<file path="config.mk">
export PLATFORM = ihp-sg13g2
export DESIGN_NAME = prog_encoder
export DESIGN_NICKNAME = d
export VERILOG_FILES = /design/src/rtl/isa_pkg.sv /design/src/rtl/instr_pack.sv /design/src/rtl/prog_encoder.sv
export SDC_FILE = /design/constraint.sdc
export NUM_CORES = 1
export LEC_CHECK = 0
export CORE_MARGIN = 20
export CORE_UTILIZATION = 50
export DETAILED_ROUTE_END_ITERATION = 10
export DONT_BUFFER_PORTS = 1
export GPL_TIMING_DRIVEN = 0
export PLACE_DENSITY = 0.7
export REMOVE_ABC_BUFFERS = 1
export SLEW_MARGIN = 40
export SYNTH_ARGS = -nofsm -noshare
export SYNTH_HDL_FRONTEND = slang
export SYNTH_SLANG_ARGS = --single-unit
</file>
<file path="constraint.sdc">
create_clock -name clk -period 1.15 [get_ports clk]
set_input_delay 0.0575 -clock clk [delete_from_list [all_inputs] [get_ports clk]]
set_output_delay 0.0575 -clock clk [all_outputs]
set_load 0.005 [all_outputs]
</file>
<file path="src/rtl/isa_pkg.sv">
// Shared ISA constants for the 9-bit core: opcodes, the program terminator
// word and the loader state encoding.
package isa_pkg;

    localparam logic [2:0] OP_ADDI = 3'b000;
    localparam logic [2:0] OP_J    = 3'b001;
    localparam logic [2:0] OP_BR   = 3'b010;
    localparam logic [2:0] OP_MEM  = 3'b011;
    localparam logic [2:0] OP_SHF  = 3'b100;
    localparam logic [2:0] OP_XOR  = 3'b101;
    localparam logic [2:0] OP_AND  = 3'b110;
    localparam logic [2:0] OP_ADD  = 3'b111;

    localparam logic [8:0] DONE_WORD = 9'h0F0;

    typedef enum logic [1:0] {
        ST_IDLE   = 2'd0,
        ST_LOAD   = 2'd1,
        ST_FINISH = 2'd2,
        ST_DONE   = 2'd3
    } load_state_t;

    // A mem-class bundle with both sub-op bits set is the program terminator.
    function automatic logic is_done_op(input logic [2:0] op, input logic [1:0] bb);
        return (op == OP_MEM) && (bb == 2'b11);
    endfunction

endpackage

</file>
<file path="src/rtl/instr_pack.sv">
// Combinational field packer: decoded instruction fields in, 9-bit machine
// word plus a field-overflow flag out.
module instr_pack
    import isa_pkg::*;
(
    input  logic [2:0] op,
    input  logic [1:0] bb,
    input  logic [2:0] rs,
    input  logic [2:0] rd,
    input  logic [5:0] imm,
    output logic [8:0] word,
    output logic       ovf
);

    always_comb begin
        word = {op, 6'd0};
        ovf  = 1'b0;
        case (op)
            OP_ADDI, OP_J: begin
                word[5:0] = imm;
            end
            OP_BR, OP_MEM: begin
                word[5:4] = bb;
                word[3]   = rs[0];
                word[2:0] = rd;
                ovf       = (rs > 3'd1);
            end
            OP_SHF: begin
                // Only bb[1] (direction) survives; the shift amount is 2 bits.
                word[5]   = bb[1];
                word[4:3] = rs[1:0];
                word[2:0] = rd;
                ovf       = rs[2];
            end
            default: begin
                word[5:3] = rs;
                word[2:0] = rd;
            end
        endcase
    end

endmodule

</file>
<file path="src/rtl/prog_encoder.sv">
// Instruction loader: packs field bundles into 9-bit words, writes them to
// consecutive imem addresses and terminates the program with the done word.
module prog_encoder
    import isa_pkg::*;
#(
    parameter int ADDR_W = 8
) (
    input  logic              clk,
    input  logic              rst_n,
    input  logic              load_go,
    input  logic              in_valid,
    output logic              in_ready,
    input  logic [2:0]        in_op,
    input  logic [1:0]        in_bb,
    input  logic [2:0]        in_rs,
    input  logic [2:0]        in_rd,
    input  logic [5:0]        in_imm,
    input  logic              in_last,
    output logic              imem_we,
    output logic [ADDR_W-1:0] imem_addr,
    output logic [8:0]        imem_wdata,
    output logic              core_start,
    output logic              load_done,
    output logic              err
);

    // Top address is reserved for the done word, so this is the last user slot.
    localparam logic [ADDR_W-1:0] LAST_USER_ADDR = {{(ADDR_W-1){1'b1}}, 1'b0};

    load_state_t       state_reg, state_next;
    logic [ADDR_W-1:0] addr_reg;
    logic              imem_we_reg;
    logic [ADDR_W-1:0] imem_addr_reg;
    logic [8:0]        imem_wdata_reg;
    logic              core_start_reg;
    logic              load_done_reg;
    logic              err_reg;

    logic [8:0]        packed_word;
    logic              packed_ovf;
    logic              handshake;
    logic              done_op;
    logic              at_cap;

    instr_pack u_pack (
        .op   (in_op),
        .bb   (in_bb),
        .rs   (in_rs),
        .rd   (in_rd),
        .imm  (in_imm),
        .word (packed_word),
        .ovf  (packed_ovf)
    );

    assign handshake = in_valid && (state_reg == ST_LOAD);
    assign done_op   = is_done_op(in_op, in_bb);
    assign at_cap    = (addr_reg == LAST_USER_ADDR);

    always_comb begin
        state_next = state_reg;
        case (state_reg)
            ST_IDLE:   if (load_go) state_next = ST_LOAD;
            ST_LOAD: begin
                if (handshake && (done_op || in_last || (!packed_ovf && at_cap)))
                    state_next = ST_FINISH;
            end
            ST_FINISH: state_next = ST_DONE;
            ST_DONE:   if (load_go) state_next = ST_LOAD;
            default:   state_next = ST_IDLE;
        endcase
    end

    always_ff @(posedge clk or negedge rst_n) begin
        if (!rst_n) begin
            state_reg <= ST_IDLE;
        end else begin
            state_reg <= state_next;
        end
    end

    always_ff @(posedge clk or negedge rst_n) begin
        if (!rst_n) begin
            addr_reg       <= '0;
            imem_we_reg    <= 1'b0;
            imem_addr_reg  <= '0;
            imem_wdata_reg <= '0;
            core_start_reg <= 1'b1;
            load_done_reg  <= 1'b0;
            err_reg        <= 1'b0;
        end else begin
            imem_we_reg <= 1'b0;
            case (state_reg)
                ST_IDLE, ST_DONE: begin
                    if (load_go) begin
                        addr_reg       <= '0;
                        err_reg        <= 1'b0;
                        load_done_reg  <= 1'b0;
                        core_start_reg <= 1'b1;
                    end else if (state_reg == ST_DONE) begin
                        // Released one cycle after the done word's strobe.
                        load_done_reg  <= 1'b1;
                        core_start_reg <= 1'b0;
                    end
                end
                ST_LOAD: begin
                    if (handshake && !done_op) begin
                        if (packed_ovf) begin
                            err_reg <= 1'b1;
                        end else begin
                            imem_we_reg    <= 1'b1;
                            imem_addr_reg  <= addr_reg;
                            imem_wdata_reg <= packed_word;
                            addr_reg       <= addr_reg + ADDR_W'(1);
                            if (!in_last && at_cap)
                                err_reg <= 1'b1;
                        end
                    end
                end
                ST_FINISH: begin
                    imem_we_reg    <= 1'b1;
                    imem_addr_reg  <= addr_reg;
                    imem_wdata_reg <= DONE_WORD;
                end
                default: ;
            endcase
        end
    end

    assign in_ready   = (state_reg == ST_LOAD);
    assign imem_we    = imem_we_reg;
    assign imem_addr  = imem_addr_reg;
    assign imem_wdata = imem_wdata_reg;
    assign core_start = core_start_reg;
    assign load_done  = load_done_reg;
    assign err        = err_reg;

endmodule

</file>
# Word-level counts from Yosys, hierarchy flattened
# Cells that the tools add are included.
# totals
register_bits,31
latchBits,0
mem_bits_rw,0
mem_bits_ro,0
in_bits,22
output_inout_bits,22
elab_cells,75
n_memories,0
# classes
addsub,1
multipliers,0
div,0
order_cmp,1
n_eq_ne,14
shift,0
n_mux,27
bitwise_logic,0
n_reduce_logical,24
# op_table
operator,n
$mux W8,5
$pmux W8 S2,2
$mux W9,2
$pmux W6 S3,1
$pmux W9 S2,1
$mux W1,10
$add A8 B1 Y8 const B,1
$eq A8 B8 Y1 const B,1
$reduce_and A4 Y1,2
$eq A2 B2 Y1 const B,3
$eq A3 B2 Y1 const B,2
$logic_and A1 B1 Y1,6
$ne A2 B1 Y1 const B,3
$pmux W1 S2,3
$pmux W2 S3,1
$reduce_bool A2 Y1,3
$reduce_or A2 Y1,3
$mux W2,2
$reduce_and A2 Y1,2
$eq A3 B1 Y1 const B,1
$eq A3 B3 Y1 const B,1
$gt A3 B1 Y1 const B,1
$logic_not A1 Y1,3
$logic_not A3 Y1,1
other kinds (6),7

# Longest topological paths before layout
# Gate-level depths: netlist of run 1.
# depth
depth_word,9
mapped_depth,8
ltp_nobuf,4

# By module
# Synthesis of run 1 repeated with hierarchy kept, for this count alone.
# unflattened
cells_unflattened,157
area_unflattened_um2,2846.7
# by_module_without_submodules
module,instances,cells_each,area_per_inst_um2,seq_area_each_um2
prog_encoder,1,133,2594.6,1518.7
instr_pack,1,24,252.1,0.0

# Worst setup path before layout of run 1
# OpenSTA, ideal clock, no wires.
# synth_timing
path_kind,register to register
start,register state_reg[0]
end,register imem_addr_reg[7] (netlist: imem_addr[7])
setup_ns,0.118
arrival_time_ns,0.908
required_time_ns,1.032
slack_ns,0.124
path_stages_with_launch,7
path_buffers,2
period_less_slack_ns,1.026
cell_sequence,dfrbpq_1 -> nand3b_1 -> a21oi_2 -> a21oi_2 -> buf_8 -> buf_8 -> mux2_1
# synth_between
elab_chain_cells,5
word_cells_on_any_way,9
classes_between,eq/ne (4); mux (1); reduce/logical (4)
# synth_lines
element,line,rtl
"start, declared",prog_encoder.sv:30,"load_state_t state_reg, state_next;"
"start signal, assigned",prog_encoder.sv:77,state_reg <= state_next;
$eq A2 B1 Y1,"prog_encoder.sv:55, prog_encoder.sv:92",
$logic_and A1 B1 Y1,prog_encoder.sv:55,assign handshake = in_valid && (state_reg == ST_LOAD);
$logic_and A1 B1 Y1,prog_encoder.sv:106,if (handshake && !done_op) begin
$ne A2 B1 Y1 (no line),n/a,
$reduce_and A3 Y1 (no line),n/a,
"end signal, assigned",prog_encoder.sv:111,imem_addr_reg <= addr_reg;
"end signal, assigned",prog_encoder.sv:121,imem_addr_reg <= addr_reg;
"end, declared",prog_encoder.sv:33,logic [ADDR_W-1:0] imem_addr_reg;
# Several ways; a longest one is shown, not always the timed one.
# A chain may end at the register's enable or synchronous reset.

# Worst setup path after layout of run 1
# layout_timing
start,register state_reg[0]
end,register addr_reg[0]
# layout_between
elab_chain_cells,5
word_cells_on_any_way,12
classes_between,eq/ne (5); mux (1); reduce/logical (6)
# layout_lines
element,line,rtl
$eq A2 B1 Y1,"prog_encoder.sv:55, prog_encoder.sv:92",
$logic_and A1 B1 Y1,prog_encoder.sv:55,
$logic_and A1 B1 Y1,prog_encoder.sv:106,
$ne A2 B1 Y1 (no line),n/a,
$reduce_and A4 Y1 (no line),n/a,
"end signal, assigned",prog_encoder.sv:113,addr_reg <= addr_reg + ADDR_W'(1);
"end, declared",prog_encoder.sv:31,logic [ADDR_W-1:0] addr_reg;
# Several ways; a longest one is shown, not always the timed one.

==> summary.txt, run 1 <==
STA
  • Min Tclk post-route: 1.14 ns
  • Setup Skew: 0.00407 ns
  • Max-fanout violation count: 0
  • Slew @ Worst Pin: 0.283 ns
  • Final worst path period share: 99.5%
  • Final Setup Violations: 0
  • Relative slew slack: 88.7%
  • RSZ-0062 raised after global routing: true
  • Hold Slack: 0.0160 ns
  • Final count of hold timing violations: 0
  • Fmax: 0.874 GHz
  • Max Transition Viols Final: 0

Synth
  • Primary FF master, synth: dfrbpq_1
  • Syn Area/Cell: 18.6 µm²
  • Netlist Area Pre-Place: 3040 µm²
  • Commonest cells post-synth: dfrbpq_1 (31), mux2_1 (18), inv_1 (16)
  • Synth Register Bits: 31
  • Cell taking the most area after synthesis: dfrbpq_1
  • Cell with the most instances after synthesis: dfrbpq_1
  • Register area share after synthesis: 50.0%
  • Syn Inst Count: 163
  • Synth Warn #: 1
  • Leading post-synthesis cells by cell area: dfrbpq_1 (50%), mux2_1 (11%), and3_1 (4.6%)
  • Share of the synthesized area in the top cell type: 50.0%
  • Netlist cell types: 29

Global route
  • Metal4 usage: 0.137%
  • Initial antenna violation count: 0
  • Vias in the first global route: 1351
  • Metal2 Track Usage GR: 15.9%
  • Metal3 Use GR: 9.63%
  • GRT Residual Overflow: 0
  • Pin count of the biggest net entering global routing: 32
  • Top Usage Layer GRT: Metal2
  • GRT Util Overall: 6.21%
  • First-pass GRT wire length: 9320 µm

Routing
  • Pre-antenna DRT Iters: 4
  • Initial drt markers: 173
  • Post-DR wirelength/cell: 30.0 µm
  • Final WL: 6300 µm
  • Vias after detailed routing: 1394
  • Antenna-violating nets left: 0
  • Drt drc: 0
  • Vias per cell: 6.64

Setup path
  • Setup CP Type: reg -> reg
  • Max stage delay on crit path: 0.24 ns
  • Critical Path Source Type: flop
  • Worst EP arrival: 1.25 ns
  • Worst Path Required: 1.25 ns
  • Worst-path fanout max: 7
  • CP Cell Sequence: buf_1, buf_1, xnor2_1, and2_1, a21oi_1, mux2_1
  • Crit end category: flop
  • Most frequent cell on the critical path: buf_1
  • Slowest-stage cell, CP: xnor2_1

Hold path
  • Worst Hold Class: in -> reg

Power
  • Leak: 153 nW
  • Final Power: 0.00342 W
  • Int Pwr: 0.00264 W
  • Max VDD drop: 6.69 mV
  • Clock power share: 15.5%
  • Sequential share of power: 62.7%
  • Power share of the combinational group: 21.8%
  • Sw frac: 22.8%
  • Power density over the cells: 973 nW/µm²
  • NetSw: 0.000779 W

Floorplanning
  • IO Pins: 44
  • Die width: 118 µm
  • Core Region: 5580 µm²
  • Row Count: 19
  • Die span in y: 118 µm
  • Initial Utilization: 54.4%
  • Die area: 13900 µm²
  • Tapcells: 0

Final layout
  • Net count, final: 233
  • Non-filler instance count after layout: 210
  • Fill cell count: 272
  • Ratio of cells with drive above 1 in the final layout: 11.4%
  • Largest register FFs: 9
  • Area delta synth->final: 15.5%
  • Antenna cells: 0

Clocking
  • Worst-Skew Late Latency: 0.22 ns
  • TritonCTS clock tree: built
  • CTS buffer count: 9
  • Clock transition at the registers of the reported paths: 0.04 ns
  • Clock Sink Count: 31
  • H-tree depth: 3
  • Clock Tree Root: buf_4
  • Longest Clk Path Bufs: 2

Status
  • Status: completed

Placed design
  • Placed insts: 165
  • IO Port Bufs: 0
  • Hpwl dp: 4340 µm
  • Routability cong.: 0.517

Run
  • Max Cap Violations: 0
==> final timing paths <==
| path | startpoint | endpoint | slack, ns | cells past startpoint |
|---|---|---|---|---|
| max | state_reg[0] | addr_reg[0] | 0.006 | 6 |
| min | load_go | addr_reg[2] | 0.02 | 2 |
| max reg2reg | state_reg[0] | addr_reg[0] | 0.006 | 6 |
| min reg2reg | core_start | core_start | 0.29 | 2 |
| max in group asynchronous | rst_n | addr_reg[3] | 0.11 | 4 |
| min in group asynchronous | rst_n | imem_wdata[3] | 0.46 | 2 |
==> power by group through the flow <==
stage / clock, W / sequential [W] / combinational (W)
after floorplan: 0 / 0.00210 / 0.000407
after global placement: 0 / 0.00219 / 0.000470
after detailed placement: 0 / 0.00218 / 0.000549
after CTS: 0.000546 / 0.00217 / 0.000623
after global routing: 0.000588 / 0.00218 / 0.000819
final: 0.000529 / 0.00214 / 0.000745
==> layer usage <==
| layer | share of wire [%] | wire length [µm] |
|---|---|---|
| Metal2 | 54 | 3380 |
| Metal3 | 42 | 2660 |
| Metal4 | 4.1 | 257 |
| Metal5 | 0.079 | 5 |
==> kinds of logic (layout without fill, tap and decap cells) <==
family / Yosys count / in the layout / synth area share [%]
and+or+nand+nor: 57 / 57 / 19.5
DFF: 31 / 31 / 50.0
AOI/OAI and AO/OA: 30 / 30 / 11.8
buffers and inverters: 26 / 73 / 7.41
muxes: 18 / 18 / 10.8
xor gates and xnor gates: 1 / 1 / 0.478
==> final cells by class <==
cell class | count | area, µm² | area share, %
clock inverters | 1 | 5.44 | 0.155
flip-flops and latches | 31 | 1520 | 43.4
repair buffers | 47 | 464 | 13.2
multi-input cells | 106 | 1300 | 37.0
inverters | 16 | 88.9 | 2.53
clock buffers | 9 | 131 | 3.72
==> critical path, delay by kind of cell (launching register included) <==
family / cells / cell delay, ns
flops: 1 / 0.21
simple gates: 1 / 0.23
mux: 1 / 0.12
compound gates: 1 / 0.06
xor+xnor: 1 / 0.24
buf+inv: 2 / 0.17
==> what timing repair did <==
action,CTS,global route
pin swaps,2,2
setup buffers,10,18
gates resized for setup,11,9
hold buffers,5,0
gates cloned,0,0
hold endpoints to repair,36,0
setup endpoints to repair,26,24
==> layout by cell type (no fill, tap or decap), types with 2 or more instances in the layout <==
| master | instances |
|---|---|
| nand4_1 | 4 |
| a22oi_1 | 6 |
| inv_1 | 16 |
| a221oi_1 | 6 |
| nor2b_1 | 4 |
| and2_1 | 4 |
| mux2_1 | 18 |
| and4_1 | 4 |
| and3_1 | 11 |
| dlygate4sd3_1 | 5 |
| buf_2 | 3 |
| nand3_1 | 5 |
| nor2_1 | 10 |
| buf_8 | 4 |
| nor3_1 | 3 |
| a21oi_2 | 2 |
| buf_1 | 34 |
| nand3b_1 | 2 |
| a21o_1 | 9 |
| nand2b_1 | 2 |
| dfrbpq_2 | 2 |
| buf_4 | 10 |
| a21oi_1 | 5 |
| or3_1 | 4 |
| o21ai_1 | 2 |
| dfrbpq_1 | 29 |
==> per-stage QoR <==
step	setup TNS, ns	utilization (%)	area, µm²	setup slack, ns
after floorplan	-3.84	-	2900	-0.230
after global placement	-12.93	51.9	2900	-0.624
after detailed placement	-6.34	53.5	2990	-0.416
after CTS	0	59.0	3300	0.00451
after global routing	-0.854	62.8	3510	-0.0693
final	0	62.8	3510	0.00611
Power figures use the tool's default switching activity.
==> run 2, diff against run 1 <==
- PLACE_DENSITY: 0.7 -> 0.71
- SETUP_SLACK_MARGIN: not set -> 0.1
- SLEW_MARGIN: 40 -> not set
- SYNTH_HIERARCHICAL: not set -> 1
==> summary.txt, run 2 <==
Routing
  • Drt drc: 0 (unchanged)
  • Antenna-violating nets left: 0 (unchanged)
  • Post-DR wirelength/cell: 28.9 µm (was 30.0 µm)
  • Final WL: 5380 µm (was 6300 µm)
  • Vias after detailed routing: 1201 (was 1394)
  • Vias per cell: 6.46 (was 6.64)
  • Pre-antenna DRT Iters: 4 (unchanged)
  • Initial drt markers: 65 (was 173)

Floorplanning
  • Die area: 13300 µm² (was 13900 µm²)
  • Die span in y: 115 µm (was 118 µm)
  • Row Count: 19 (unchanged)
  • IO Pins: 44 (unchanged)
  • Initial Utilization: 52.9% (was 54.4%)
  • Die width: 115 µm (was 118 µm)
  • Core Region: 5380 µm² (was 5580 µm²)
  • Tapcells: 0 (unchanged)

Power
  • NetSw: 0.000644 W (was 0.000779 W)
  • Power share of the combinational group: 18.0% (was 21.8%)
  • Final Power: 0.00310 W (was 0.00342 W)
  • Max VDD drop: 11.9 mV (was 6.69 mV)
  • Leak: 157 nW (was 153 nW)
  • Power density over the cells: 957 nW/µm² (was 973 nW/µm²)
  • Clock power share: 16.9% (was 15.5%)
  • Sw frac: 20.8% (was 22.8%)
  • Sequential share of power: 65.1% (was 62.7%)
  • Int Pwr: 0.00246 W (was 0.00264 W)

Final layout
  • Most common cell after layout, fill and taps aside: dfrbpq_1 (was buf_1)
  • Final Cell Area: 3240 µm² (was 3510 µm²)
  • Largest register FFs: 9 (unchanged)
  • Antenna cells: 0 (unchanged)
  • Ratio of cells with drive above 1 in the final layout: 14.5% (was 11.4%)
  • Most frequent cells in the layout: dfrbpq_1 (29), mux2_1 (23), buf_4 (13) (was buf_1 (34), dfrbpq_1 (29), mux2_1 (18))
  • Area delta synth->final: 13.8% (was 15.5%)
  • Net count, final: 209 (was 233)

Synth
  • Portion of netlist area occupied by mux cells: 14.7% (was 10.8%)
  • Cell taking the most area after synthesis: dfrbpq_1 (unchanged)
  • Share of the synthesized area in the top cell type: 53.3% (was 50.0%)
  • Commonest cells post-synth: dfrbpq_1 (31), mux2_1 (23), nand2_1 (12), o21ai_1 (12), inv_1 (11) (was dfrbpq_1 (31), mux2_1 (18), inv_1 (16))
  • Leading post-synthesis cells by cell area: dfrbpq_1 (53%), mux2_1 (15%), o21ai_1 (3.8%) (was dfrbpq_1 (50%), mux2_1 (11%), and3_1 (4.6%))
  • Synth Register Bits: 31 (unchanged)
  • Netlist cell types: 26 (was 29)
  • Syn Area/Cell: 18.1 µm² (was 18.6 µm²)
  • Post-synthesis compound-gate area fraction: 8.22% (was 11.8%)
  • Primary FF master, synth: dfrbpq_1 (unchanged)
  • Cell with the most instances after synthesis: dfrbpq_1 (unchanged)
  • Netlist Area Pre-Place: 2850 µm² (was 3040 µm²)
  • Synth Warn #: 4 (was 1)
  • Simple-Gate Fraction of Synth Area: 19.1% (was 19.5%)
  • Register area share after synthesis: 53.3% (was 50.0%)
  • Syn Inst Count: 157 (was 163)
  • Largest family of logic cells by synthesized area: simple AND/OR/NAND/NOR gates (unchanged)
  • Xor/xnor cell area share of the yosys netlist: 0% (was 0.478%)

Setup path
  • Worst R2R Setup Slack: 0.04 ns (was 0.006 ns)
  • Reg2Reg Capture Point: imem_addr[1] (was addr_reg[0])
  • Worst Path Required: 1.24 ns (was 1.25 ns)
  • Cells on worst reg2reg path: 5 (was 6)
  • Critical R2R Launch: state_reg[1] (was state_reg[0])
  • Crit end category: flop (unchanged)
  • Critical Path Source Type: flop (unchanged)
  • Worst EP arrival: 1.21 ns (was 1.25 ns)
  • Setup CP Type: reg -> reg (unchanged)
  • Worst-path fanout max: 8 (was 7)

STA
  • Fmax: 0.900 GHz (was 0.874 GHz)
  • Final worst path period share: 96.7% (was 99.5%)
  • Slew @ Worst Pin: 0.282 ns (was 0.283 ns)
  • Final Setup Violations: 0 (unchanged)
  • Relative slew slack: 88.8% (was 88.7%)
  • Max Transition Viols Final: 0 (unchanged)
  • Setup Skew: 0.00467 ns (was 0.00407 ns)
  • Final count of hold timing violations: 0 (unchanged)
  • RSZ-0062 raised after global routing: true (unchanged)
  • Hold Slack: 0.0205 ns (was 0.0160 ns)
  • Max-fanout violation count: 0 (unchanged)
  • Min Tclk post-route: 1.11 ns (was 1.14 ns)

Run
  • Max Cap Violations: 0 (unchanged)

Placed design
  • IO Port Bufs: 0 (unchanged)
  • Routability cong.: 0.612 (was 0.517)
  • Hpwl dp: 3740 µm (was 4340 µm)
  • Placed Instance Area: 2820 µm² (was 2990 µm²)

Hold path
  • Min-delay src: load_go (unchanged)
  • Worst hold stages: 2 (unchanged)
  • Worst Hold Endpoint: state_reg[1] (was addr_reg[2])
  • Worst Hold Class: in -> reg (unchanged)

Global route
  • First-pass GRT wire length: 7970 µm (was 9320 µm)
  • GRT Residual Overflow: 0 (unchanged)
  • GRT Util Overall: 5.54% (was 6.21%)
  • Pin count of the biggest net entering global routing: 32 (unchanged)
  • Initial antenna violation count: 0 (unchanged)
  • Vias in the first global route: 1164 (was 1351)

Clocking
  • Clock Tree Root: buf_4 (unchanged)
  • Clock transition at the registers of the reported paths: 0.04 ns (about the same)
  • Worst-Skew Late Latency: 0.21 ns (was 0.22 ns)
  • Longest Clk Path Bufs: 2 (unchanged)
  • Clock Sink Count: 31 (unchanged)
  • H-tree depth: 3 (unchanged)
  • CTS buffer count: 9 (unchanged)
  • TritonCTS clock tree: built (unchanged)

Status
  • Status: completed (unchanged)
run 2: cell count changes in the layout (fill, tap and decap cells not counted), sizes merged, moves of 4 or more:
cell,delta
buf,-20
nand2,+11
o21ai,+10
and3,-9
a21o,-7
a221oi,-6
inv,-5
mux2,+5
nand2b,+5
nand3,+5
a22oi,-4
and4,-4
run 2: logic make-up after synthesis:
family          after synthesis
simple gates                 60
compound gates               24
buf+inv                      19
flops                        31
mux                          23
run 2: layout make-up:
type / instances / area (µm²)
clock buffers: 9 / 131
multi-input cells: 107 / 1230
inverters: 11 / 59.9
clock inverters: 1 / 5.44
fillers: 258 / 2140
flip-flops and latches: 31 / 1520
repair buffers: 27 / 296
run 2: how the worst max path moves through the flow:
stage,end,start,slack [ns]
finish,imem_addr[1],state_reg[1],0.04
global route,imem_addr[1],state_reg[1],-0.01
CTS,err,rst_n,0.05
detailed placement,imem_wdata[7],state_reg[0],-0.24
global placement,imem_addr[3],state_reg[0],-0.36
floorplan,imem_addr[0],state_reg[0],-0.16
run 2: timing repair:
action | in CTS | in global routing
endpoints found under the hold margin | 35 | 0
endpoints found under the setup margin | 27 | 25
gates cloned | 0 | 0
pin swaps | 4 | 5
setup buffers | 7 | 4
hold buffers | 5 | 0
gates resized for setup | 12 | 5
run 2: power groups by stage:
stage	clock [W]	combinational, W	sequential (W)
after floorplan	0	0.000359	0.00198
after global placement	0	0.000406	0.00205
after detailed placement	0	0.000443	0.00205
after CTS	0.000543	0.000523	0.00204
after global routing	0.000587	0.000611	0.00206
final	0.000524	0.000559	0.00202
run 2: worst max-delay path: stages (launching register included):
cell      delay, ns
dfrbpq_2       0.19
nand3b_1       0.14
a21o_1         0.16
o21ai_1        0.15
buf_4          0.18
mux2_1         0.17
run 2: layer usage:
layer	vias to the layer above	global-route usage (%)	wire length, µm
Metal5	-	0	22
Metal4	3	0	200
Metal3	43	8.40	2440
Metal2	528	14.5	2710
Metal1	627	-	-
run 2: per-stage QoR:
stage | setup TNS, ns | util (%) | cells | worst slack (ns)
after floorplan | -1.30 | - | 149 | -0.157
after global placement | -3.43 | 51.6 | 149 | -0.356
after detailed placement | -3.02 | 52.5 | 156 | -0.236
after CTS | 0 | 58.4 | 178 | 0.0476
after global routing | -0.0193 | 60.3 | 186 | -0.0102
final | 0 | 60.3 | 186 | 0.0385
